$ cat config.mk
export PLATFORM = asap7
export DESIGN_NAME = fibo_seq_gen
export DESIGN_NICKNAME = d
export VERILOG_FILES = /design/src/rtl/fibo_seq_gen.sv
export SDC_FILE = /design/constraint.sdc
export NUM_CORES = 1
export LEC_CHECK = 0
export BUFFER_PORTS_ARGS = -buffer_cell BUFx2_ASAP7_75t_R
export CAP_MARGIN = 20
export CORE_MARGIN = 1
export CORE_UTILIZATION = 63
export CORNER = TC
export CTS_CLUSTER_DIAMETER = 8
export DETAILED_ROUTE_END_ITERATION = 8
export PLACE_DENSITY_LB_ADDON = 0.3
export SYNTH_ARGS = -nofsm -noshare
export SYNTH_HDL_FRONTEND = slang
export SYNTH_SLANG_ARGS = --single-unit
$ cat constraint.sdc
# times in ps, capacitances in fF
create_clock -name clk -period 460 [get_ports clk]
set_input_delay 92 -clock clk [delete_from_list [all_inputs] [get_ports clk]]
set_output_delay 92 -clock clk [all_outputs]
set_load 2 [all_outputs]
$ cat src/rtl/fibo_seq_gen.sv
`default_nettype none
// ============================================================================
//  Module      : fibo_seq_gen
//  Description : Fibonacci sequence generator with programmable seeds and
//                term count. One term is emitted per accepted valid/ready
//                transfer; the sequence stops after num_terms terms. Sums
//                either wrap modulo 2^WIDTH or saturate at all-ones.
//  Ports       : clk, reset (sync, active-high)
//                start, seed0, seed1, num_terms   - sequence request
//                out_ready                        - downstream back-pressure
//                out_valid, out_data, out_index   - term stream
//                busy, done, overflow             - status
//  Revision    : 1.0 - initial release
// ============================================================================
module fibo_seq_gen #(
  parameter int WIDTH    = 8,
  parameter int CNT_W    = 8,
  parameter int SATURATE = 0
) (
  input  logic             clk,
  input  logic             reset,
  input  logic             start,
  input  logic [WIDTH-1:0] seed0,
  input  logic [WIDTH-1:0] seed1,
  input  logic [CNT_W-1:0] num_terms,
  input  logic             out_ready,
  output logic             out_valid,
  output logic [WIDTH-1:0] out_data,
  output logic [CNT_W-1:0] out_index,
  output logic             busy,
  output logic             done,
  output logic             overflow
);

  typedef enum logic [1:0] {
    S_IDLE = 2'd0,
    S_RUN  = 2'd1,
    S_DONE = 2'd2
  } state_t;

  state_t           state_q, state_d;
  logic [WIDTH-1:0] a_q, a_d;
  logic [WIDTH-1:0] b_q, b_d;
  logic [CNT_W-1:0] idx_q, idx_d;
  logic [CNT_W-1:0] n_q, n_d;
  logic             ovf_q, ovf_d;
  // Output copies: they hold the last emitted term/index once the sequence
  // ends, while the internal a/idx registers keep advancing on the final
  // transfer.
  logic [WIDTH-1:0] data_q, data_d;
  logic [CNT_W-1:0] oidx_q, oidx_d;

  logic [WIDTH:0]   sum;
  logic [WIDTH-1:0] next_term;
  logic             last_term;

  assign sum       = {1'b0, a_q} + {1'b0, b_q};
  assign last_term = (idx_q == (n_q - CNT_W'(1)));

  generate
    if (SATURATE != 0) begin : g_sat
      assign next_term = sum[WIDTH] ? {WIDTH{1'b1}} : sum[WIDTH-1:0];
    end else begin : g_wrap
      assign next_term = sum[WIDTH-1:0];
    end
  endgenerate

  always_comb begin
    state_d = state_q;
    a_d     = a_q;
    b_d     = b_q;
    idx_d   = idx_q;
    n_d     = n_q;
    ovf_d   = ovf_q;
    data_d  = data_q;
    oidx_d  = oidx_q;

    case (state_q)
      S_IDLE: begin
        if (start) begin
          ovf_d = 1'b0;
          if (num_terms == '0) begin
            // Empty request still completes with a done pulse.
            state_d = S_DONE;
          end else begin
            state_d = S_RUN;
            a_d     = seed0;
            b_d     = seed1;
            idx_d   = '0;
            n_d     = num_terms;
            data_d  = seed0;
            oidx_d  = '0;
          end
        end
      end

      S_RUN: begin
        if (out_ready) begin
          a_d   = b_q;
          b_d   = next_term;
          idx_d = idx_q + CNT_W'(1);
          // The sum formed on the final transfer also counts toward overflow.
          if (sum[WIDTH]) begin
            ovf_d = 1'b1;
          end
          if (last_term) begin
            state_d = S_DONE;
          end else begin
            data_d = b_q;
            oidx_d = idx_q + CNT_W'(1);
          end
        end
      end

      S_DONE: begin
        state_d = S_IDLE;
      end

      default: begin
        state_d = S_IDLE;
      end
    endcase
  end

  always_ff @(posedge clk) begin
    if (reset) begin
      state_q <= S_IDLE;
      a_q     <= '0;
      b_q     <= '0;
      idx_q   <= '0;
      n_q     <= '0;
      ovf_q   <= 1'b0;
      data_q  <= '0;
      oidx_q  <= '0;
    end else begin
      state_q <= state_d;
      a_q     <= a_d;
      b_q     <= b_d;
      idx_q   <= idx_d;
      n_q     <= n_d;
      ovf_q   <= ovf_d;
      data_q  <= data_d;
      oidx_q  <= oidx_d;
    end
  end

  // All outputs decode registered state only: no path from out_ready.
  assign out_valid = (state_q == S_RUN);
  assign busy      = (state_q == S_RUN);
  assign done      = (state_q == S_DONE);
  assign out_data  = data_q;
  assign out_index = oidx_q;
  assign overflow  = ovf_q;

endmodule
`default_nettype wire

==> results of run 1 <==
==> Yosys cell counts (all sizes together), types with 5 or more instances <==
master  instances  area, sq um
OR4             6       0.6124
OR2             6       0.5249
OR3             8       0.6998
AND3            8       0.6998
OA22            5       0.7290
AND2            9       0.8456
INV            38        1.662
AOI211         10        1.750
OA21           23        2.347
AO21           26        2.289
AOI221         14        2.858
BUF            19        1.604
OA211          27        3.149
XOR2            5       0.8019
NOR2           18        1.575
DFFHQN         51        14.87
NAND2          34        3.033
XNOR2          22        3.587
==> area by class of cell <==
class                   instances  area (sq um)  area share (%)
clock buffers                   6        0.5686           1.119
flip-flops and latches         51         14.87           29.28
inverters                      38         1.662           3.272
clock inverters                 2        0.1750          0.3444
multi-input cells             238         27.94           54.99
repair buffers                 51         3.776           7.434
well taps                      62         1.808           3.559
==> state kept, by name, indices dropped and copies added, names as in the netlist <==
register and flops:
idx_q 8, out_data 8, state_q 2, out_index 8
overflow 1, b_q 8, a_q 8, n_q 8
==> routing by layer <==
metal | vias to the layer above | global-route usage [%] | wire length [um]
M1 | 1280 | - | -
M2 | 1715 | 23.71 | 355
M3 | 193 | 16.18 | 366
M4 | 21 | 2.556 | 79
M5 | 0 | 2.470 | 22
M6 | 0 | 0 | 0
M7 | - | 0 | 0
==> cell families after synthesis <==
| group | count (synthesis) | share of synthesized area, % |
|---|---|---|
| and+or+nand+nor | 94 | 18.77 |
| buffers and inverters | 57 | 7.089 |
| AOI/OAI and AO/OA | 113 | 31.04 |
| DFF | 51 | 32.28 |
| xor gates and xnor gates | 27 | 9.525 |
| adders and majority gates | 4 | 1.297 |
==> worst paths after layout <==
path                                endpoint  slack [ps]          from  cells after the start
worst max-delay path               out_valid          49    state_q[0]                      4
worst min-delay path                  n_q[3]          56  num_terms[3]                      2
worst max register to register  out_index[1]         105        n_q[1]                      6
worst min register to register  out_index[4]          57  out_index[4]                      1
==> metrics by stage <==
stage          cells  setup WS (ps)  cell area (sq um)  hold WS (ps)  power, mW
2_1_floorplan    346          118.0              46.07         55.73     0.2645
3_3_place_gp     440          68.35              50.05         57.75     0.2789
3_5_place_dp     440          63.08              50.05         58.44     0.2802
4_1_cts          448          53.38              50.80         57.06     0.3429
5_1_grt          448          37.66              50.80         53.85     0.3527
6_report         448          48.82              50.80         55.98     0.3430
==> power groups by stage <==
stage	logic, mW	clock network (mW)	registers [mW]
2_1_floorplan	0.0975	0	0.167
3_3_place_gp	0.109	0	0.170
3_5_place_dp	0.110	0	0.170
4_1_cts	0.111	0.0681	0.164
5_1_grt	0.116	0.0717	0.165
6_report	0.111	0.0680	0.164
==> layout by cell type (no fill, tap or decap), types with 2 or more instances in the layout <==
cell type	count
OA21x2	23
OR4x1	6
AOI221x1	14
XOR2x2	5
AOI21x1	2
OR3x1	8
XNOR2x2	18
OA22x2	5
NOR2x1	18
OAI21x1	3
BUFx3	4
AND3x1	8
MAJx2	3
AOI211x1	10
INVx1	38
OA211x2	27
BUFx2	52
NAND3x1	2
XNOR2x1	4
DFFHQNx1	51
AO21x1	25
OR2x2	6
NAND2x1	33
AND2x2	8
==> metrics.txt, run 1 <==
layout net count=414; chip width=10.55 um; min-delay worst type=in2reg; Syn Inst Count=approximately 350; starting density of the core=64.93%; Worst Path Arrival=319 ps; final core occ=71.58%; combinational power share=between 30% and 40%; Max-cap violations=0; Post-Syn Area per Cell=0.1332 sq um; 1st-pass router iterations=3; htree depth=2; PortBufs=47; sequential cell area fraction in the yosys report=between 30% and 40%; CP Buf/Inv Count=3; Crit. End Element=output port; Final Setup Violations=0; routed via count=~3200; clock sinks=slightly above 50; Crit path max-delay family=buffers and inverters; Final period util=89.39%; crit-path max cell delay=about 81 ps; layout cell share with drive strength beyond 1=roughly two fifths; Psw=0.1155 mW; Num CTS Buffers=5; gr ovfl total=0; crit path cell chain=INVx1 -> NAND2x1 -> INVx1 -> BUFx2; worst vdd rail ir drop=0.001667 V; final wirelength=824 um; # DRC=0; worst-path maximum fanout=11; Area Growth Syn to Fin=10.25%; Slew Viols, Final=0; hold_buf cts=0; ys flop type=DFFHQNx1; largest net degree at the start of global routing=45; post-synthesis register bit count=between 50 and 60; kind of critical path=reg2out; RSZ-0062 raised after global routing=no; 1st-iter DRT viols=51; Net Count, Synth=375; antenna-violating nets left=0; WP data required=368 ps; postcts setup bufs=0; DIE AREA=111.3 sq um; Yosys cell types=35; Clock Skew=just under 7 ps; Flop pwr share=a little under half; first-pass GRT wire length=approximately 1300 um; endpoints failing hold=0; yosys warns=1; Setup crit start kind=flop; Row Count=31; n_diodes=0; vias in the first global route=2792; async set-reset flop share out of synthesis=0%; vias per inst=7.163; Worst slew margin=57.39%; CTS tree=built; area of the mapped netlist=between 40 and 50 sq um; Worst-path clk slew=between 40 and 50 ps; WL per Instance=1.839 um; Fillers=402; sw frac=between 30% and 40%; Fmax achieved=2432 MHz; Core ar.=70.96 sq um; most used cell, CP=INVx1; clock power share=19.8%; Power Density=6752 nW/um^2; fin crit period=approximately 410 ps; RD Place Congestion=~0.54; Max stage delay cell, worst path=DFFHQNx1; Post-Route Setup TNS=0 ps; cts repair resizes=0; CTS root buf=BUFx2; Die Y-Extent=10.55 um; num ports=48; Int Pwr=about 0.23 mW; Max clock buf depth=2; status=finished, final reports clean; Leakage Power=39.34 nW; GR Util All Layers=9.178%; Worst-Margin Slew=136.4 ps; Skew-Pair Late Insertion Delay=61 ps; DP HPWL=611.7 um
Power figures use the tool's default switching activity.
==> run 2: changes to the inputs <==
Settings changed: ABC_AREA from default to 1, CELL_PAD_IN_SITES_DETAIL_PLACEMENT from default to 1, CELL_PAD_IN_SITES_GLOBAL_PLACEMENT from default to 1, CORE_UTILIZATION 63 to 50.
==> metrics.txt, run 2 <==
1st-pass router iterations=3; Post-Route Setup TNS=0 ps; Worst-Margin Slew=128.1 ps; Post-Syn Area per Cell=0.1183 sq um; layout net count=between 500 and 600; Core ar.=102.5 sq um; gr ovfl total=0; sequential cell area fraction in the yosys report=28.06%; worst vdd rail ir drop=approximately 0.0028 V; post-synthesis register bit count=a little over 50; num ports=48; first-pass GRT wire length=1794 um; cell taking the most area after synthesis=DFFHQNx1; WL per Instance=1.930 um; largest net degree at the start of global routing=34; Syn Inst Count=448; vias in the first global route=3858; Skew-Pair Late Insertion Delay=~64 ps; PortBufs=47; Power Density=7735 nW/um^2; WP data required=around 510 ps; vias per inst=6.736; Fmax achieved=2528 MHz; # placed instances=552; Setup crit start kind=flop; final wirelength=1081 um; FF-to-FF Start=state_q[1]; min-delay worst type=in2reg; Worst slew margin=59.97%; layout cell share with drive strength beyond 1=33.13%; htree depth=2; most frequent cells in the layout=66 x INVx1, 53 x BUFx2, 51 x DFFHQNx1; Setup crit start=state_q[1]; Max clock buf depth=2; ys flop type=DFFHQNx1; yosys warns=1; kind of critical path=reg2reg; RSZ-0062 raised after global routing=no; largest cells by area after synthesis=DFFHQNx1 28%, OA21x2 8.9%, AOI21x1 8.4%; Hold Path Depth=3; clock sinks=~50; Slew Viols, Final=0; # DRC=0; starting density of the core=~52%; commonest non-fill, non-tap cell in the layout=INVx1; Row Count=37; area of the mapped netlist=53.00 sq um; GR Util All Layers=9.248%; r2r worst-path depth=11; routed via count=3772; 1st-iter DRT viols=58; Hold Crit Start=seed1[6]; chip width=12.30 um; DP HPWL=836 um; Die Y-Extent=12.30 um; Crit. End Element=flop; Yosys cell types=32; Final Setup Violations=0; total power draw=0.4475 mW; worst-path maximum fanout=33; Num CTS Buffers=5; Fillers=807; status=finished, final reports clean; hold_buf cts=0; endpoints failing hold=0; n_diodes=0; Leakage Power=44.98 nW; end of the worst register-to-register path=out_index[3]; fin crit period=395.5 ps; CTS root buf=BUFx2; Max-cap violations=0; Worst-path clk slew=49 ps; top-count cell post-synth=INVx1; CTS tree=built; worst reg2reg setup slack=64 ps; share of the synthesized area in the top cell type=28.06%; cts repair resizes=0; postcts setup bufs=0; async set-reset flop share out of synthesis=0%; Clock Skew=about 7.6 ps; fin cells=560; final core occ=56.44%; Worst Path Arrival=444 ps; Final period util=a little under nine tenths; antenna-violating nets left=0; Min-Delay Endpoint=b_q[6]; Net Count, Synth=477; DIE AREA=151.2 sq um; RD Place Congestion=0.5080; Area Growth Syn to Fin=9.161%; Post-synth top cells=66 x INVx1, 51 x DFFHQNx1, 46 x OA21x2
## run 2: cells by family (layout without fill, tap and decap cells)
kind of cell | after synthesis | count (layout) | synth area share, %
AO/OA/AOI/OAI | 150 | 150 | 30.62
buffers and inverters | 93 | 131 | 9.574
flip-flops | 51 | 51 | 28.06
XOR/XNOR | 14 | 14 | 4.237
adder cells (fa/ha/maj) | 3 | 3 | 0.8803
AND/OR/NAND/NOR | 137 | 137 | 26.63
## run 2: how the worst max path moves through the flow
stage | to | slack (ps) | depth (start not counted)
2_1_floorplan | out_data[0] | 132 | 12
6_report | out_index[3] | 64 | 11
5_1_grt | out_index[3] | 52 | 11
4_1_cts | out_index[3] | 68 | 11
3_5_place_dp | out_index[5] | 75 | 11
3_3_place_gp | out_index[3] | 80 | 12
## run 2: stage by stage
stage | area, sq um | hold slack [ps] | setup slack [ps]
after floorplan | 53.00 | 64.29 | 132.4
after global placement | 57.20 | 62.49 | 80.27
after detailed placement | 57.20 | 63.83 | 75.12
after CTS | 57.85 | 42.13 | 68.02
after global routing | 57.85 | 36.93 | 51.62
final | 57.85 | 43.89 | 64.47
## run 2: layout make-up
cell class	count	area [sq um]	area share [%]
clock buffers	7	0.5540	0.9577
clock inverters	1	0.1021	0.1764
inverters	70	3.164	5.469
multi-input cells	304	33.05	57.13
flip-flops and latches	51	14.87	25.71
well taps	74	2.158	3.730
repair buffers	53	3.951	6.830
## run 2: power breakdown
part	switching, mW	internal, mW
registers	0.0187	0.157
logic	0.120	0.0864
clock network	0.0463	0.0186
total	0.185	0.262
## run 2: metal layers
| layer | routed length, um | up-vias | GRT usage, % |
|---|---|---|---|
| M1 | - | 1519 | - |
| M2 | 416 | 2095 | 18.86 |
| M3 | 577 | 123 | 20.48 |
| M4 | 53 | 35 | 2.765 |
| M5 | 33 | 0 | 2.501 |
| M6 | 0 | 0 | 0 |
| M7 | 0 | - | 0 |
## run 2: critical path: stages, from the launching register on
cell and delay (ps):
DFFHQNx1 95, AND2x2 41, NAND2x1 14, OA21x2 28, NAND2x1 12, INVx2 19
NAND2x2 12, BUFx3 51, AOI21x1 25, BUFx3 45, NOR2x1 20, NOR2x1 14
==> run 3: changes to the inputs <==
Settings changed: PLACE_DENSITY_LB_ADDON 0.3 to 0.1, TNS_END_PERCENT from default to 100.
==> metrics.txt, run 3 (synthesized netlist as in run 2, its figures left out) <==
status=finished, final reports clean; layout net count=514; kind of critical path=reg2reg; Cell Area, Placed=57.26 sq um; register area=14.87 sq um; commonest non-fill, non-tap cell in the layout=INVx1; Worst-Margin Slew=130.9 ps; Int Pwr=0.2656 mW; Area Growth Syn to Fin=9.299%; Leakage Power=45.25 nW; gr ovfl total=0; CTS root buf=BUFx2; 1st-iter DRT viols=47; Die Y-Extent=12.30 um; Skew-Pair Late Insertion Delay=63 ps; Slew Viols, Final=0; layout cell share with drive strength beyond 1=32.99%; WL per Instance=1.928 um; starting density of the core=51.71%; htree depth=2; sw frac=40.77%; antenna-violating nets left=0; vias per inst=6.592; Psw=0.1829 mW; FF-to-FF Start=state_q[1]; Worst slew margin=59.08%; Num CTS Buffers=5; min-delay worst type=in2reg; Max clock buf depth=2; Fmax achieved=approximately 2600 MHz; Row Count=37; combinational power share=a little under half; end of the worst register-to-register path=out_data[5]; vias in the first global route=3706; DP HPWL=841.1 um; Worst Path Arrival=435 ps; Max stage delay cell, worst path=DFFHQNx1; fin crit period=roughly 400 ps; clock sinks=51; DIE AREA=151.2 sq um; cts repair resizes=0; Min-Delay Endpoint=b_q[6]; Post-Route Setup TNS=0 ps; r2r worst-path depth=12; Setup crit start kind=flop; worst vdd rail ir drop=roughly 0.0027 V; worst reg2reg setup slack=about 70 ps; chip width=12.30 um; Design Area, Final=57.93 sq um; Flop pwr share=39.1%; GR Util All Layers=9.125%; Final period util=84.81%; most frequent cells in the layout=66 x INVx1, 52 x BUFx2, 51 x DFFHQNx1; crit-path max cell delay=69 ps; endpoints failing hold=0; Clock Skew=7.709 ps; num ports=48; # DRC=0; Hold Crit Start=seed1[6]; postcts setup bufs=0; Power Density=roughly 7700 nW/um^2; RSZ-0062 raised after global routing=no; worst-path maximum fanout=33; crit path cell chain=INVx3 -> NOR2x2 -> INVx1 -> OA21x2 -> NAND2x1 -> INVx2 -> NAND2x2 -> BUFx3 -> AOI21x1 -> BUFx3 -> NAND2x1 -> AOI21x1; Fillers=between 800 and 900; Worst-path clk slew=between 50 and 60 ps; CTS tree=built; RD Place Congestion=0.5551; hold_buf cts=0; Final Setup Violations=0; first-pass GRT wire length=1758 um; final wirelength=~1100 um; WP data required=505 ps; footprint of the multi-input gates=about 33 sq um; PortBufs=47; Max-cap violations=0; clock power share=14.6%; Hold Path Depth=3; 1st-pass router iterations=4; largest net degree at the start of global routing=34; n_diodes=0; Core ar.=102.5 sq um; routed via count=3685; Crit. End Element=flop
==> run 3: changes by cell type in the layout (fill, tap and decap cells not counted), sizes merged <==
cell,delta
BUF,-1
==> run 3: final cells by class <==
cell class	instances	share of cell area [%]
multi-input combinational	304	57.06
sequential	51	25.67
timing repair buffer	53	6.922
inverter	70	5.462
tap	74	3.725
clock buffer	6	0.9816
clock inverter	1	0.1762
==> run 3: how the worst max path moves through the flow <==
stage,start,end,slack [ps]
2_1_floorplan,n_q[3],out_data[0],132
3_3_place_gp,num_terms[2],out_data[5],86
3_5_place_dp,num_terms[6],out_data[2],84
4_1_cts,state_q[1],out_data[2],77
5_1_grt,state_q[1],out_data[2],53
6_report,state_q[1],out_data[5],70
==> run 3: per-layer routing <==
metal  track usage [%]  vias to the layer above  share of wire, %  wire [um]
M1                   -                     1518                 -          -
M3               18.73                      141                49        527
M7                   0                        -                 0          0
M6                   0                        0                 0          0
M5               2.062                        0               3.0         32
M2               20.42                     1993                41        447
M4               3.084                       33               6.6         71
==> run 3: power groups by stage <==
stage,Combinational (mW),Sequential [mW],Clock [mW]
CTS,0.209,0.175,0.0673
global placement,0.206,0.181,0
floorplan,0.188,0.176,0
finish,0.207,0.175,0.0657
detailed placement,0.208,0.182,0
global route,0.219,0.177,0.0709
==> run 3: critical path, delay by kind of cell, from the launching register on <==
kind	cells	cell delay [ps]
AO/OA/AOI/OAI	3	74
buffers and inverters	5	141
flip-flops	1	69
AND/OR/NAND/NOR	4	71
==> run 3: stage by stage <==
step | hold slack (ps) | std cells | power, mW | worst slack, ps | utilization, %
3_5_place_dp | 63.96 | 552 | 0.3898 | 83.80 | 55.86
4_1_cts | 41.34 | 559 | 0.4517 | 76.57 | 56.51
5_1_grt | 40.55 | 559 | 0.4667 | 52.88 | 56.51
3_3_place_gp | 62.04 | 552 | 0.3870 | 86.28 | 55.86
2_1_floorplan | 64.29 | 448 | 0.3642 | 132.4 | -
6_report | 42.58 | 559 | 0.4486 | 69.86 | 56.51
